==> src/rtl/cmd_scheduler_if.sv <==
// rtl/cmd_scheduler_if.sv - requester, physical-layer and status signals of the command scheduler
// master is the scheduler side; slave is the requesters plus physical layer.
interface cmd_scheduler_if;
    logic         req_sw;
    logic [37:0]  cmd_sw;
    logic         req_auto;
    logic [31:0]  arg_auto;
    logic         phy_strobe;
    logic [37:0]  phy_cmd;
    logic         phy_resp_valid;
    logic [135:0] phy_response;
    logic         phy_no_response;
    logic         phy_ack;
    logic         phy_idle;
    logic         gnt_sw;
    logic         gnt_auto;
    logic         done_sw;
    logic         done_auto;
    logic [135:0] resp;
    logic         cmd_timeout;
    logic [1:0]   retry_cnt;

    modport master (
        input  req_sw, cmd_sw, req_auto, arg_auto,
        input  phy_resp_valid, phy_response, phy_no_response,
        output phy_strobe, phy_cmd, phy_ack, phy_idle,
        output gnt_sw, gnt_auto, done_sw, done_auto,
        output resp, cmd_timeout, retry_cnt
    );

    modport slave (
        output req_sw, cmd_sw, req_auto, arg_auto,
        output phy_resp_valid, phy_response, phy_no_response,
        input  phy_strobe, phy_cmd, phy_ack, phy_idle,
        input  gnt_sw, gnt_auto, done_sw, done_auto,
        input  resp, cmd_timeout, retry_cnt
    );
endinterface

==> src/rtl/cmd_scheduler.sv <==
// rtl/cmd_scheduler.sv - arbitrates auto-stop vs software commands and drives one command at a time with timeout/retry
// Auto-stop (CMD12) wins arbitration; a timed-out command is re-issued up to MAX_RETRY times.
module cmd_scheduler #(
    parameter int TIMEOUT_CYCLES = 64,
    parameter int MAX_RETRY      = 2
) (
    input logic             sd_clock,
    input logic             reset,
    cmd_scheduler_if.master bus
);

    typedef enum logic [5:0] {
        S_IDLE  = 6'b000001,
        S_ISSUE = 6'b000010,
        S_WAIT  = 6'b000100,
        S_ACK   = 6'b001000,
        S_ABORT = 6'b010000,
        S_DONE  = 6'b100000
    } state_t;

    localparam logic [7:0] TMO_LAST  = 8'(TIMEOUT_CYCLES - 1);
    localparam logic [1:0] RETRY_MAX = 2'(MAX_RETRY);
    localparam logic [5:0] CMD12_IDX = 6'd12;

    state_t         state_q, state_d;
    logic           gnt_sw_q, gnt_sw_d;
    logic           gnt_auto_q, gnt_auto_d;
    logic [37:0]    cmd_q, cmd_d;
    logic [135:0]   resp_q, resp_d;
    logic [7:0]     tmo_cnt_q, tmo_cnt_d;
    logic [1:0]     retry_q, retry_d;
    logic           timeout_q, timeout_d;
    logic           no_resp_q, no_resp_d;

    logic           strobe, ack, idle_pulse, done_sw, done_auto;

    always_ff @(posedge sd_clock or negedge reset) begin
        if (!reset) begin
            state_q    <= S_IDLE;
            gnt_sw_q   <= 1'b0;
            gnt_auto_q <= 1'b0;
            cmd_q      <= '0;
            resp_q     <= '0;
            tmo_cnt_q  <= '0;
            retry_q    <= '0;
            timeout_q  <= 1'b0;
            no_resp_q  <= 1'b0;
        end else begin
            state_q    <= state_d;
            gnt_sw_q   <= gnt_sw_d;
            gnt_auto_q <= gnt_auto_d;
            cmd_q      <= cmd_d;
            resp_q     <= resp_d;
            tmo_cnt_q  <= tmo_cnt_d;
            retry_q    <= retry_d;
            timeout_q  <= timeout_d;
            no_resp_q  <= no_resp_d;
        end
    end

    always_comb begin
        state_d    = state_q;
        gnt_sw_d   = gnt_sw_q;
        gnt_auto_d = gnt_auto_q;
        cmd_d      = cmd_q;
        resp_d     = resp_q;
        tmo_cnt_d  = tmo_cnt_q;
        retry_d    = retry_q;
        timeout_d  = timeout_q;
        no_resp_d  = no_resp_q;
        strobe     = 1'b0;
        ack        = 1'b0;
        idle_pulse = 1'b0;
        done_sw    = 1'b0;
        done_auto  = 1'b0;

        case (state_q)
            S_IDLE: begin
                if (bus.req_auto || bus.req_sw) begin
                    gnt_auto_d = bus.req_auto;
                    gnt_sw_d   = !bus.req_auto;
                    cmd_d      = bus.req_auto ? {CMD12_IDX, bus.arg_auto} : bus.cmd_sw;
                    tmo_cnt_d  = '0;
                    retry_d    = '0;
                    timeout_d  = 1'b0;
                    no_resp_d  = 1'b0;
                    state_d    = S_ISSUE;
                end
            end
            S_ISSUE: begin
                strobe    = 1'b1;
                tmo_cnt_d = '0;
                state_d   = S_WAIT;
            end
            S_WAIT: begin
                tmo_cnt_d = tmo_cnt_q + 8'd1;
                // A response on the last counted cycle still beats the timeout.
                if (bus.phy_resp_valid) begin
                    no_resp_d = bus.phy_no_response;
                    if (!bus.phy_no_response) begin
                        resp_d = bus.phy_response;
                    end
                    state_d = S_ACK;
                end else if (tmo_cnt_q == TMO_LAST) begin
                    state_d = S_ABORT;
                end
            end
            S_ACK: begin
                ack       = 1'b1;
                no_resp_d = 1'b0;
                state_d   = no_resp_q ? S_ABORT : S_DONE;
            end
            S_ABORT: begin
                idle_pulse = 1'b1;
                if (retry_q < RETRY_MAX) begin
                    retry_d   = retry_q + 2'd1;
                    tmo_cnt_d = '0;
                    state_d   = S_ISSUE;
                end else begin
                    timeout_d = 1'b1;
                    state_d   = S_DONE;
                end
            end
            S_DONE: begin
                done_sw    = gnt_sw_q;
                done_auto  = gnt_auto_q;
                gnt_sw_d   = 1'b0;
                gnt_auto_d = 1'b0;
                state_d    = S_IDLE;
            end
            default: begin
                gnt_sw_d   = 1'b0;
                gnt_auto_d = 1'b0;
                state_d    = S_IDLE;
            end
        endcase
    end

    assign bus.phy_strobe  = strobe;
    assign bus.phy_cmd     = cmd_q;
    assign bus.phy_ack     = ack;
    assign bus.phy_idle    = idle_pulse;
    assign bus.gnt_sw      = gnt_sw_q;
    assign bus.gnt_auto    = gnt_auto_q;
    assign bus.done_sw     = done_sw;
    assign bus.done_auto   = done_auto;
    assign bus.resp        = resp_q;
    assign bus.cmd_timeout = timeout_q;
    assign bus.retry_cnt   = retry_q;

endmodule

==> src/flat_wrapper.sv <==
// flat-port wrapper written by rule: the top's interface ports become plain ports
module cmd_scheduler_flat 
#(
    parameter int TIMEOUT_CYCLES = 64,
    parameter int MAX_RETRY      = 2
)
  (sd_clock, reset, bus_req_sw, bus_cmd_sw, bus_req_auto, bus_arg_auto, bus_phy_resp_valid, bus_phy_response, bus_phy_no_response, bus_phy_strobe, bus_phy_cmd, bus_phy_ack, bus_phy_idle, bus_gnt_sw, bus_gnt_auto, bus_done_sw, bus_done_auto, bus_resp, bus_cmd_timeout, bus_retry_cnt);
  cmd_scheduler_if bus_i ();
  input logic sd_clock;
  input logic reset;
  input wire logic [$bits(bus_i.req_sw)-1:0] bus_req_sw;
  input wire logic [$bits(bus_i.cmd_sw)-1:0] bus_cmd_sw;
  input wire logic [$bits(bus_i.req_auto)-1:0] bus_req_auto;
  input wire logic [$bits(bus_i.arg_auto)-1:0] bus_arg_auto;
  input wire logic [$bits(bus_i.phy_resp_valid)-1:0] bus_phy_resp_valid;
  input wire logic [$bits(bus_i.phy_response)-1:0] bus_phy_response;
  input wire logic [$bits(bus_i.phy_no_response)-1:0] bus_phy_no_response;
  output wire logic [$bits(bus_i.phy_strobe)-1:0] bus_phy_strobe;
  output wire logic [$bits(bus_i.phy_cmd)-1:0] bus_phy_cmd;
  output wire logic [$bits(bus_i.phy_ack)-1:0] bus_phy_ack;
  output wire logic [$bits(bus_i.phy_idle)-1:0] bus_phy_idle;
  output wire logic [$bits(bus_i.gnt_sw)-1:0] bus_gnt_sw;
  output wire logic [$bits(bus_i.gnt_auto)-1:0] bus_gnt_auto;
  output wire logic [$bits(bus_i.done_sw)-1:0] bus_done_sw;
  output wire logic [$bits(bus_i.done_auto)-1:0] bus_done_auto;
  output wire logic [$bits(bus_i.resp)-1:0] bus_resp;
  output wire logic [$bits(bus_i.cmd_timeout)-1:0] bus_cmd_timeout;
  output wire logic [$bits(bus_i.retry_cnt)-1:0] bus_retry_cnt;
  assign bus_i.req_sw = bus_req_sw;
  assign bus_i.cmd_sw = bus_cmd_sw;
  assign bus_i.req_auto = bus_req_auto;
  assign bus_i.arg_auto = bus_arg_auto;
  assign bus_i.phy_resp_valid = bus_phy_resp_valid;
  assign bus_i.phy_response = bus_phy_response;
  assign bus_i.phy_no_response = bus_phy_no_response;
  assign bus_phy_strobe = bus_i.phy_strobe;
  assign bus_phy_cmd = bus_i.phy_cmd;
  assign bus_phy_ack = bus_i.phy_ack;
  assign bus_phy_idle = bus_i.phy_idle;
  assign bus_gnt_sw = bus_i.gnt_sw;
  assign bus_gnt_auto = bus_i.gnt_auto;
  assign bus_done_sw = bus_i.done_sw;
  assign bus_done_auto = bus_i.done_auto;
  assign bus_resp = bus_i.resp;
  assign bus_cmd_timeout = bus_i.cmd_timeout;
  assign bus_retry_cnt = bus_i.retry_cnt;
  cmd_scheduler #(.TIMEOUT_CYCLES(TIMEOUT_CYCLES), .MAX_RETRY(MAX_RETRY)) u_core (.sd_clock(sd_clock), .reset(reset), .bus(bus_i));
endmodule
==> config.mk <==
export PLATFORM = ihp-sg13g2
export DESIGN_NAME = cmd_scheduler_flat
export DESIGN_NICKNAME = d
export VERILOG_FILES = /design/src/rtl/cmd_scheduler_if.sv /design/src/rtl/cmd_scheduler.sv /design/src/flat_wrapper.sv
export SDC_FILE = /design/constraint.sdc
export NUM_CORES = 1
export LEC_CHECK = 0
export ABC_AREA = 1
export BUFFER_PORTS_ARGS = -buffer_cell sg13g2_buf_4
export CAP_MARGIN = 25
export CELL_PAD_IN_SITES_DETAIL_PLACEMENT = 1
export CELL_PAD_IN_SITES_GLOBAL_PLACEMENT = 2
export CORE_MARGIN = 20
export CORE_UTILIZATION = 30
export CTS_CLUSTER_DIAMETER = 30
export DETAILED_ROUTE_END_ITERATION = 8
export GPL_ROUTABILITY_DRIVEN = 1
export PLACE_DENSITY = 0.89
export SLEW_MARGIN = 5
export SYNTH_ARGS = -nofsm -noshare
export SYNTH_HDL_FRONTEND = slang
export SYNTH_SLANG_ARGS = --single-unit
==> constraint.sdc <==
create_clock -name sd_clock -period 1.3 [get_ports sd_clock]
set_clock_uncertainty 0.05 [all_clocks]
set_input_delay 0.26 -clock sd_clock [delete_from_list [all_inputs] [get_ports sd_clock]]
set_output_delay 0.26 -clock sd_clock [all_outputs]
set_load 0.03 [all_outputs]
==> summary.md, run 1 <==
| Metric | Value |
|---|---|
| Outcome | finished with violations |
| Violated checks | fanout limit, setup timing |
| Pin count of the biggest net entering global routing | 17 |
| Non-filler cells, final | 1,609 |
| Unique masters post-synth | 22 |
| Tapcell count | 0 |
| IO buf count | between 300 and 400 |
| Reg-to-Reg Start | u_core.state_q[0] |
| Synth warn | 1 |
| Post-synthesis xor/xnor area fraction | 0.00190 |
| Sink Count | just under 200 |
| Die H | approximately 270 µm |
| CTS tree | built |
| Initial antenna violation count | 0 |
| Period Utilization, post-route | 1.13 |
| Max Cap Violations | 0 |
| Vias in the first global route | approximately 9,300 |
| Fin. max-slew vios | 0 |
| Metal3 wire length | 24.4 mm |
| Share of cells above drive strength 1 | 0.388 |
| Max stage delay on crit path | ~0.19 ns |
| Cell Area, Placed | 21,700 µm² |
| Worst slew pin tran | between 0.3 and 0.4 ns |
| Rows | 59 |
| Reg2reg setup slack | -0.14 ns |
| Clk Latency, worst-skew pair | about 0.37 ns |
| GP Congestion | between 0.6 and 0.7 |
| # diodes | 0 |
| Setup_tns | -9.87 ns |
| Placed insts | approximately 1,400 |
| Vias | around 8,900 |
| RSZ-0062 raised after global routing | true |
| 1st-iter DRT viols | 500 |
| Crit Path Class | flop to output port |
| 1st-pass router iterations | 4 |
| Net Count, Synth | 1,135 |
| Clock root cell | buf_8 |
| Post-DRT Antenna Nets | 0 |
| Beginning of the worst hold path | bus_phy_response[119] |
| Mapped Cells | about 900 |
| Total wire length | ~57 mm |
| Synthesized area | between 15,000 and 20,000 µm² |
| H-tree Lvls | 5 |
| Endpoint, Worst Hold | u_core.bus.resp[119] |
| Avg Vias per Cell | approximately 5.6 |
| I/O Pins | around 400 |
| Post-synthesis mux area share | 0 |
| Crit. End Element | output port |
| Area share of the largest cell type after synthesis | 0.622 |
| Min Tclk post-route | around 1.5 ns |
| FF+latch count, synth | between 150 and 200 |
| Peak Freq | slightly below 0.7 GHz |
| Worst R2R Path Depth | 13 |
| Worst slack at placement | -0.0199 ns |
| Max IR drop VDD | 52.0 mV |
| Worst Hold Path Cells | 3 |
| Metal2 wire length | approximately 31 mm |
| Slowest cell on crit path | dfrbpq_2 |
| Gr ovfl total | 0 |
| DR top layer | Metal4 |
| Final #Nets | 1,821 |
| Syn Area/Cell | approximately 17 µm² |
| Final hold vios | 0 |
| Gr usage total | 0.0924 |
| Post-synth top area cell | dfrbpq_1 |
| Power density cells | 1050 nW/µm² |
| Worst hold path class | input pin to flop |
| Simple-Gate Fraction of Synth Area | 0.153 |
| CTS clock-pin slew for the worst setup and hold paths | ~0.03 ns |
| HPWL after DPL | about 38 mm |
| Final WS setup | -0.166 ns |
| Synth-to-layout area growth | 81.2% |
| Drt wl/cell | ~36 µm |
| First-pass GRT wire length | ~73 mm |
| DRC | 0 |
| Lkg Pwr | 1550 nW |
| Critical path arrival | around 1.2 ns |
| Critical Path Source | u_core.state_q[0] |
| Die area | about 70,000 µm² |
| Num CTS Buffers | 49 |
| Post-synthesis compound-gate area fraction | 0.126 |
| Starting Density | 0.305 |
| Core area | about 50,000 µm² |
| R2R Path End | u_core.bus.resp[3] |
| Area contributors post-synth | dfrbpq_1 62%, o21ai_1 13%, nand2_1 10% |
| # setup viols final | approximately 170 |
| Metal4 Wirelength | between 1 and 1.5 mm |
| Max-fanout violation count | 1 |
| Crit-path cells | inv_2, nor2_2, buf_2, nand2_2, buf_4, nor4_2, buf_4 |
| Clock tree buffer depth | 3 |
| Slew HR | 0.877 |
| Final Instance Area | 27,700 µm² |
| Setup crit start kind | flop |
| Req. time, crit path | 0.99 ns |
| Sequential share of the synthesized area | 0.622 |
| Die X | between 200 and 300 µm |
| CP most frequent cell | buf_4 |
| Main combinational cell family by area after synthesis | simple AND/OR/NAND/NOR gates |
| Critical Path Fanout Max | 2 |
[per-stage QoR]
stage,hold WS [ns],total power [W],util
floorplan,0.216,0.0170,-
global placement,0.225,0.0218,0.433
CTS,0.000176,0.0280,0.503
global route,-0.0103,0.0301,0.552
finish,0.0138,0.0290,0.552
detailed placement,0.233,0.0220,0.433
[sequential cells by signal, summed over array words and instances, names as in the netlist]
name,flops
u_core.no_resp_q,1
u_core.bus.gnt_sw,1
u_core.tmo_cnt_q,8
u_core.bus.gnt_auto,1
u_core.state_q,6
u_core.bus.resp,136
u_core.bus.phy_cmd,38
u_core.bus.retry_cnt,2
u_core.bus.cmd_timeout,1
[placed cells by master (no fill, tap or decap), types with 3 or more instances in the layout]
cell	synthesis	routed
nor2_2	4	9
dfrbpq_1	194	189
inv_2	1	3
nand2b_1	39	39
nand2_2	2	50
nor2_1	15	10
buf_2	25	24
buf_1	8	72
o21ai_1	211	211
nand4_1	4	4
buf_16	0	66
inv_1	164	163
nand3_1	13	13
buf_4	4	400
buf_8	10	60
dfrbpq_2	0	5
nand2_1	216	168
dlygate4sd3_1	0	109
[cell families after synthesis]
| kind of cell | after synthesis |
|---|---|
| buf+inv | 212 |
| simple gates | 302 |
| xor+xnor | 2 |
| compound gates | 213 |
| flops | 194 |
[cell usage after synthesis]
cell type,number
dfrbpq_1,194
buf_1,8
inv_2,1
o21ai_1,211
nor4_1,2
nand2b_1,39
nor2b_2,1
nor2b_1,2
nor2_2,4
a21oi_1,2
nand3_1,13
buf_2,25
nor3_1,4
nand2_1,216
nand2_2,2
xor2_1,1
buf_8,10
buf_4,4
nand4_1,4
inv_1,164
xnor2_1,1
nor2_1,15
[area by class of cell]
class	count	area [µm²]
timing repair buffer	682	11200
inverter	165	909
multi-input combinational	517	4540
fill	3130	22500
clock inverter	2	10.9
sequential	194	9510
clock buffer	49	1500
[repair_timing]
| item | 4_1_cts | 5_1_grt |
|---|---|---|
| pin swaps | 7 | 41 |
| endpoints found under the hold margin | 101 | 8 |
| endpoints found under the setup margin | 52 | 195 |
| setup buffers | 21 | 26 |
| resized for setup | 48 | 222 |
| hold buffers | 101 | 8 |
[where the power goes]
group          internal (W)  switching [W]  total, W
Sequential           0.0118        0.00123    0.0131
Combinational       0.00458        0.00574    0.0103
Clock               0.00366        0.00196   0.00563
Total                0.0201        0.00893    0.0290
[worst max-delay path: cells and delay by family, from the launching register on]
| kind | cells | cell delay [ns] |
|---|---|---|
| buffers and inverters | 4 | 0.36 |
| DFF | 1 | 0.19 |
| and+or+nand+nor | 3 | 0.23 |
[how the worst max path moves through the flow]
stage,endpoint,slack (ns),cells after the start
2_1_floorplan,u_core.tmo_cnt_q[7],0.001,8
4_1_cts,bus_phy_idle,-0.19,7
5_1_grt,bus_done_sw,-0.26,7
3_3_place_gp,u_core.bus.resp[54],0.04,10
3_5_place_dp,u_core.bus.resp[55],-0.02,10
6_report,bus_done_sw,-0.17,7
[metal layers]
metal	vias to the layer above	track usage
Metal2	4362	0.226
Metal4	0	0.00345
Metal1	4410	-
Metal3	167	0.149
Metal5	-	0
Note: power is estimated with default switching activity, not from simulation.
==> run 2, diff against run 1 <==
RECOVER_POWER = 50   (was not set)
==> run 2 against run 1 <==
Compared with the run above: the run still ends with fanout limit, setup timing unresolved; combinational power hardly changed; clock power about the same; power hardly changed; sequential share of layout area grew 0.10 points; routed wire length about the same; via count about the same.
==> summary.md, run 2 (synthesized netlist as in run 1, its figures left out) <==
| Metric | Value |
|---|---|
| Outcome | finished with violations |
| Violated checks | fanout limit, setup timing |
| Final #Nets | approximately 1,800 |
| Gr usage total | 0.0924 |
| Gr ovfl total | 0 |
| Share of cells above drive strength 1 | 0.380 |
| Core area | between 50,000 and 60,000 µm² |
| Period Utilization, post-route | 1.13 |
| First-pass GRT wire length | roughly 73 mm |
| Worst slew pin tran | approximately 0.31 ns |
| 1st-pass router iterations | 5 |
| Crit. End Element | output port |
| Power density cells | approximately 1000 nW/µm² |
| # diodes | 0 |
| Filler cells | 3,139 |
| # setup viols final | ~160 |
| Final WS setup | -0.164 ns |
| Post-DRT Antenna Nets | 0 |
| Hold_ws | approximately 0.012 ns |
| Max stage delay on crit path | roughly 0.19 ns |
| Max-fanout violation count | 1 |
| GP Congestion | 0.623 |
| Num CTS Buffers | 49 |
| IO buf count | between 300 and 400 |
| Die area | a little over 70,000 µm² |
| Clock root cell | buf_8 |
| Die H | approximately 270 µm |
| Final core occ | 0.550 |
| CTS clock-pin slew for the worst setup and hold paths | approximately 0.030 ns |
| Slowest cell on crit path | dfrbpq_2 |
| I/O Pins | roughly 400 |
| 1st-iter DRT viols | about 530 |
| Die X | about 270 µm |
| Vias in the first global route | 9,318 |
| Clk Latency, worst-skew pair | roughly 0.37 ns |
| Total wire length | ~57 mm |
| Fin. max-slew vios | 0 |
| Initial antenna violation count | 0 |
| Max Cap Violations | 0 |
| Final hold vios | 0 |
| HPWL after DPL | ~38 mm |
| H-tree Lvls | 5 |
| Tapcell count | 0 |
| Rows | 59 |
| Vias | 8,943 |
| CP most frequent cell | buf_4 |
| RSZ-0062 raised after global routing | true |
| Avg Vias per Cell | 5.56 |
| Sink Count | ~190 |
| Lkg Pwr | around 1600 nW |
| Setup crit start kind | flop |
| Crit Path Class | flop to output port |
| Most frequent cells in the layout | 397 x buf_4, 211 x o21ai_1, 189 x dfrbpq_1, 168 x nand2_1, 163 x inv_1 |
| Critical path arrival | about 1.2 ns |
| Critical Path Fanout Max | 2 |
| Number of flip-flops under the largest register name | 136 |
| DRC | 0 |
| Starting Density | 0.305 |
| Clock tree buffer depth | 3 |
| CTS tree | built |
| Commonest non-fill, non-tap cell in the layout | buf_4 |
| Peak Freq | around 0.7 GHz |
| Req. time, crit path | slightly below 1 ns |
| Slew HR | 0.875 |
| Drt wl/cell | roughly 36 µm |
| Min Tclk post-route | ~1.5 ns |
| Max IR drop VDD | approximately 52 mV |
| Crit-path cells | inv_2, nor2_2, buf_2, nand2_2, buf_4, nor4_2, buf_4 |
| Pin count of the biggest net entering global routing | 17 |
| Synth-to-layout area growth | 80.7% |
| Worst hold path class | input pin to flop |
## run 2: path summary, 6_finish.rpt
kind | from | end | depth (start not counted) | slack [ns]
worst max-delay path | u_core.state_q[0] | bus_done_sw | 7 | -0.16
worst min-delay path | bus_phy_response[119] | u_core.bus.resp[119] | 3 | 0.01
worst max register to register | u_core.state_q[0] | u_core.bus.resp[8] | 13 | -0.14
worst min register to register | u_core.tmo_cnt_q[3] | u_core.tmo_cnt_q[3] | 2 | 0.24
max in group asynchronous | reset | u_core.bus.phy_cmd[4] | 4 | 0.19
min in group asynchronous | reset | u_core.bus.resp[40] | 2 | 0.37
## run 2: timing repair
item / CTS / global route
resized for setup: 48 / 222
setup buffers: 21 / 26
hold buffers: 101 / 8
pin swaps: 7 / 41
endpoints found under the hold margin: 101 / 8
setup endpoints to repair: 52 / 195
## run 2: cell type report
class / instances / area [µm²] / share of cell area
repair buffers: 682 / 11100 / 0.404
clock inverters: 2 / 10.9 / 0.000394
flip-flops and latches: 194 / 9510 / 0.344
clock buffers: 49 / 1500 / 0.0544
inverters: 165 / 909 / 0.0329
multi-input cells: 517 / 4540 / 0.164
## run 2: metrics by stage
step	worst slack, ns	TNS (ns)	instance area, µm²	instances	power, W
after detailed placement	-0.0199	-0.169	21700	1411	0.0220
after global placement	0.0431	0	21700	1411	0.0218
after floorplan	0.00113	0	15300	923	0.0170
after global routing	-0.257	-26.34	27600	1609	0.0301
final	-0.164	-9.58	27600	1609	0.0290
after CTS	-0.189	-1.61	25200	1584	0.0280
## run 2: worst max-delay path: cells and delay by family (launching register included)
family	cells	cell delay [ns]
and+or+nand+nor	3	0.23
DFF	1	0.19
buffers and inverters	4	0.36
## run 2: report_power, final
part | total (W) | internal [W] | switching [W]
sequential | 0.0131 | 0.0118 | 0.00122
combinational | 0.0103 | 0.00456 | 0.00573
clock | 0.00563 | 0.00366 | 0.00196
## run 2: per-layer routing
metal | routed length [µm] | GRT usage | vias to the layer above | part of all wire
Metal1 | - | - | 4411 | -
Metal5 | 10 | 0 | - | 0.00017
Metal2 | 31600 | 0.226 | 4370 | 0.55
Metal3 | 24500 | 0.149 | 160 | 0.43
Metal4 | 1260 | 0.00345 | 2 | 0.022
==> run 3, diff against run 2 <==
ABC_AREA = not set   (was 1)
CORE_UTILIZATION = 32   (was 30)
PLACE_DENSITY = 0.88   (was 0.89)
==> run 3 against run 2 <==
Compared with the run above: the flow still finishes with violations (fanout limit, setup timing); worst setup slack got worse by 0.018 ns; cell area decreased by 12%; sequential power decreased by 5%; critical path depth decreased by 1; utilization decreased by 1.9 points; routed wire length decreased by 22%; first-iteration DRC count decreased by 58%; clock power decreased by 2%; flip-flop and latch count unchanged; final cell count decreased by 25%; clock-buffer cell count unchanged; highest routed layer is now Metal4.
==> summary.md, run 3 <==
| Metric | Value |
|---|---|
| Vias | approximately 6,700 |
| CTS tree | built |
| Max-fanout violation count | 1 |
| Most frequent cells in the layout | 375 x buf_4, 190 x dfrbpq_1, 137 x mux2_1, 98 x buf_1, 48 x a21oi_1 |
| Area share of the largest cell type after synthesis | 0.634 |
| Avg Vias per Cell | between 5 and 6 |
| Crit path to | bus_done_sw |
| Die H | between 200 and 300 µm |
| Share of cells above drive strength 1 | 0.420 |
| Top FF cell, synth | dfrbpq_1 |
| Vias in the first global route | between 7,000 and 8,000 |
| Mapped Cells | 624 |
| Net Count, Synth | around 840 |
| Area contributors post-synth | dfrbpq_1 63%, mux2_1 17%, a21oi_1 3.0% |
| CP most frequent cell | buf_2 |
| Clock root cell | buf_8 |
| Starting Density | 0.328 |
| FF+latch count, synth | roughly 190 |
| Net Sw Frac | 0.273 |
| Commonest non-fill, non-tap cell in the layout | buf_4 |
| 1st-iter DRT viols | roughly 220 |
| Crit. End Element | output port |
| IO buf count | approximately 400 |
| R2R Path End | u_core.bus.resp[78] |
| Initial antenna violation count | 0 |
| Critical path arrival | approximately 1.2 ns |
| Post-DRT Antenna Nets | 0 |
| Reg-to-Reg Start | u_core.state_q[5] |
| Tapcell count | 0 |
| H-tree Lvls | 5 |
| Slowest cell on crit path | dfrbpq_2 |
| Worst R2R Path Depth | 9 |
| Reg2reg setup slack | -0.16 ns |
| Sequential share of the synthesized area | 0.634 |
| Filler cells | 2,769 |
| Switch Pwr | about 0.0072 W |
| 1st-pass router iterations | 4 |
| Sequential share of power | 0.472 |
| Synthesized area | around 15,000 µm² |
| Int Pwr | between 0.015 and 0.02 W |
| Power density cells | between 1000 and 1500 nW/µm² |
| I/O Pins | 396 |
| CTS clock-pin slew for the worst setup and hold paths | roughly 0.03 ns |
| Max Cap Violations | 0 |
| Synth-to-layout area growth | 61.8% |
| Clock tree buffer depth | 3 |
| Final hold vios | 0 |
| Post-synth top cells | 194 x dfrbpq_1, 137 x mux2_1, 49 x a21oi_1 |
| Rows | 56 |
| Violated checks | fanout limit, setup timing |
| Period Utilization, post-route | 1.14 |
| Peak Freq | around 0.67 GHz |
| Fin. max-slew vios | 0 |
| Max stage delay on crit path | ~0.19 ns |
| Clk Latency, worst-skew pair | ~0.37 ns |
| # diodes | 0 |
| Synth warn | 1 |
| Core area | 45,700 µm² |
| Outcome | finished with violations |
| Min Tclk post-route | 1.48 ns |
| Overall power | 0.0262 W |
| RSZ-0062 raised after global routing | true |
| Critical Path Source | u_core.state_q[0] |
| Critical Path Fanout Max | 2 |
| Post-synth top area cell | dfrbpq_1 |
| Unique masters post-synth | 29 |
| Req. time, crit path | slightly below 1 ns |
| First-pass GRT wire length | just over 60 mm |
| Worst hold path class | input pin to flop |
| Final #Nets | about 1,400 |
| Die area | roughly 66,000 µm² |
| Crit Path Class | flop to output port |
| Count leader, synth | dfrbpq_1 |
| Gr usage total | 0.0848 |
| Num CTS Buffers | between 40 and 50 |
| Syn Area/Cell | about 24 µm² |
| GP Congestion | 0.608 |
| Gr ovfl total | 0 |
| Lkg Pwr | between 1500 and 2000 nW |
| Slew HR | 0.897 |
| Sink Count | 194 |
| Max IR drop VDD | about 12 mV |
| Crit-path cells | buf_2, nand3b_1, nor4_2, buf_2, and2_1, buf_8 |
| Die X | roughly 260 µm |
| Setup crit start kind | flop |
| Worst slew pin tran | 0.259 ns |
| Pin count of the biggest net entering global routing | 17 |
| Setup_tns | -17.92 ns |
| # setup viols final | 140 |
| Drt wl/cell | approximately 37 µm |
| Comb power frac | 0.316 |
| HPWL after DPL | around 35 mm |
| DRC | 0 |
| Total wire length | between 40 and 50 mm |
| Number of flip-flops under the largest register name | around 140 |
| Final WS setup | -0.182 ns |
| Clock power frac | 0.211 |
==> run 3: changes by cell type in the layout (fill, tap and decap cells not counted), sizes merged, moves of 8 or more <==
| cell | delta |
|---|---|
| buf | -36 |
| inv | -151 |
| nand2 | -178 |
| a21o | +8 |
| mux2 | +137 |
| and2 | +39 |
| a21oi | +47 |
| nand2b | -31 |
| dlygate4sd3 | -80 |
| o21ai | -164 |
| nor2 | -10 |
==> run 3: worst min path at each step <==
stage                      startpoint                      to  slack [ns]  depth (start not counted)
2_1_floorplan        u_core.no_resp_q       u_core.state_q[5]        0.23                          1
3_3_place_gp   u_core.bus.phy_cmd[28]  u_core.bus.phy_cmd[28]        0.22                          2
3_5_place_dp   u_core.bus.phy_cmd[10]  u_core.bus.phy_cmd[10]        0.23                          2
4_1_cts         bus_phy_response[103]    u_core.bus.resp[103]      0.0009                          2
5_1_grt          bus_phy_response[82]     u_core.bus.resp[82]      -0.004                          2
6_report        bus_phy_response[122]    u_core.bus.resp[122]        0.03                          2
==> run 3: cells by family (layout without fill, tap and decap cells) <==
| family | count (synthesis) | count (layout) | share of synthesized area |
|---|---|---|---|
| mux | 137 | 137 | 0.166 |
| flops | 194 | 194 | 0.634 |
| simple gates | 125 | 125 | 0.0750 |
| compound gates | 110 | 110 | 0.0692 |
| xor+xnor | 2 | 2 | 0.00194 |
| buf+inv | 56 | 631 | 0.0547 |
==> run 3: power by group through the flow <==
stage	clock [W]	combinational, W	sequential (W)
2_1_floorplan	0	0.00207	0.0142
3_3_place_gp	0	0.00797	0.0124
3_5_place_dp	0	0.00812	0.0124
4_1_cts	0.00561	0.00826	0.0124
5_1_grt	0.00587	0.00880	0.0126
6_report	0.00554	0.00829	0.0124
==> run 3: cell type report <==
cell class | instances | area, µm² | area share
clock buffer | 49 | 1500 | 0.0620
clock inverter | 2 | 10.9 | 0.000448
inverter | 14 | 76.2 | 0.00314
multi-input combinational | 374 | 4720 | 0.194
sequential | 194 | 9510 | 0.392
timing repair buffer | 566 | 8450 | 0.348
==> run 3: critical path, delay by kind of cell, from the launching register on <==
family / cells / cell delay, ns
simple gates: 3 / 0.33
buf+inv: 3 / 0.29
flops: 1 / 0.19
==> run 3: metal layers <==
layer	GRT usage	share of wire	routed length [µm]
Metal5	0	0	0
Metal4	0.00159	0.012	544
Metal3	0.138	0.44	19600
Metal2	0.207	0.55	24600
==> run 3: metrics by stage <==
step	instance area, µm²	hold WS, ns	cells	util	setup slack (ns)
CTS	23000	0.000894	1157	0.504	-0.209
global route	24300	-0.00394	1199	0.531	-0.267
global placement	21200	0.225	1085	0.464	0.0500
finish	24300	0.0323	1199	0.531	-0.182
detailed placement	21200	0.230	1086	0.465	-0.274
floorplan	15000	0.235	624	-	0.0543
==> run 3: timing repair <==
action | in CTS | in global routing
setup endpoints to repair | 31 | 191
gates resized for setup | 24 | 75
setup buffers | 20 | 22
endpoints found under the hold margin | 0 | 29
pin swaps | 7 | 11
hold buffers | 0 | 29
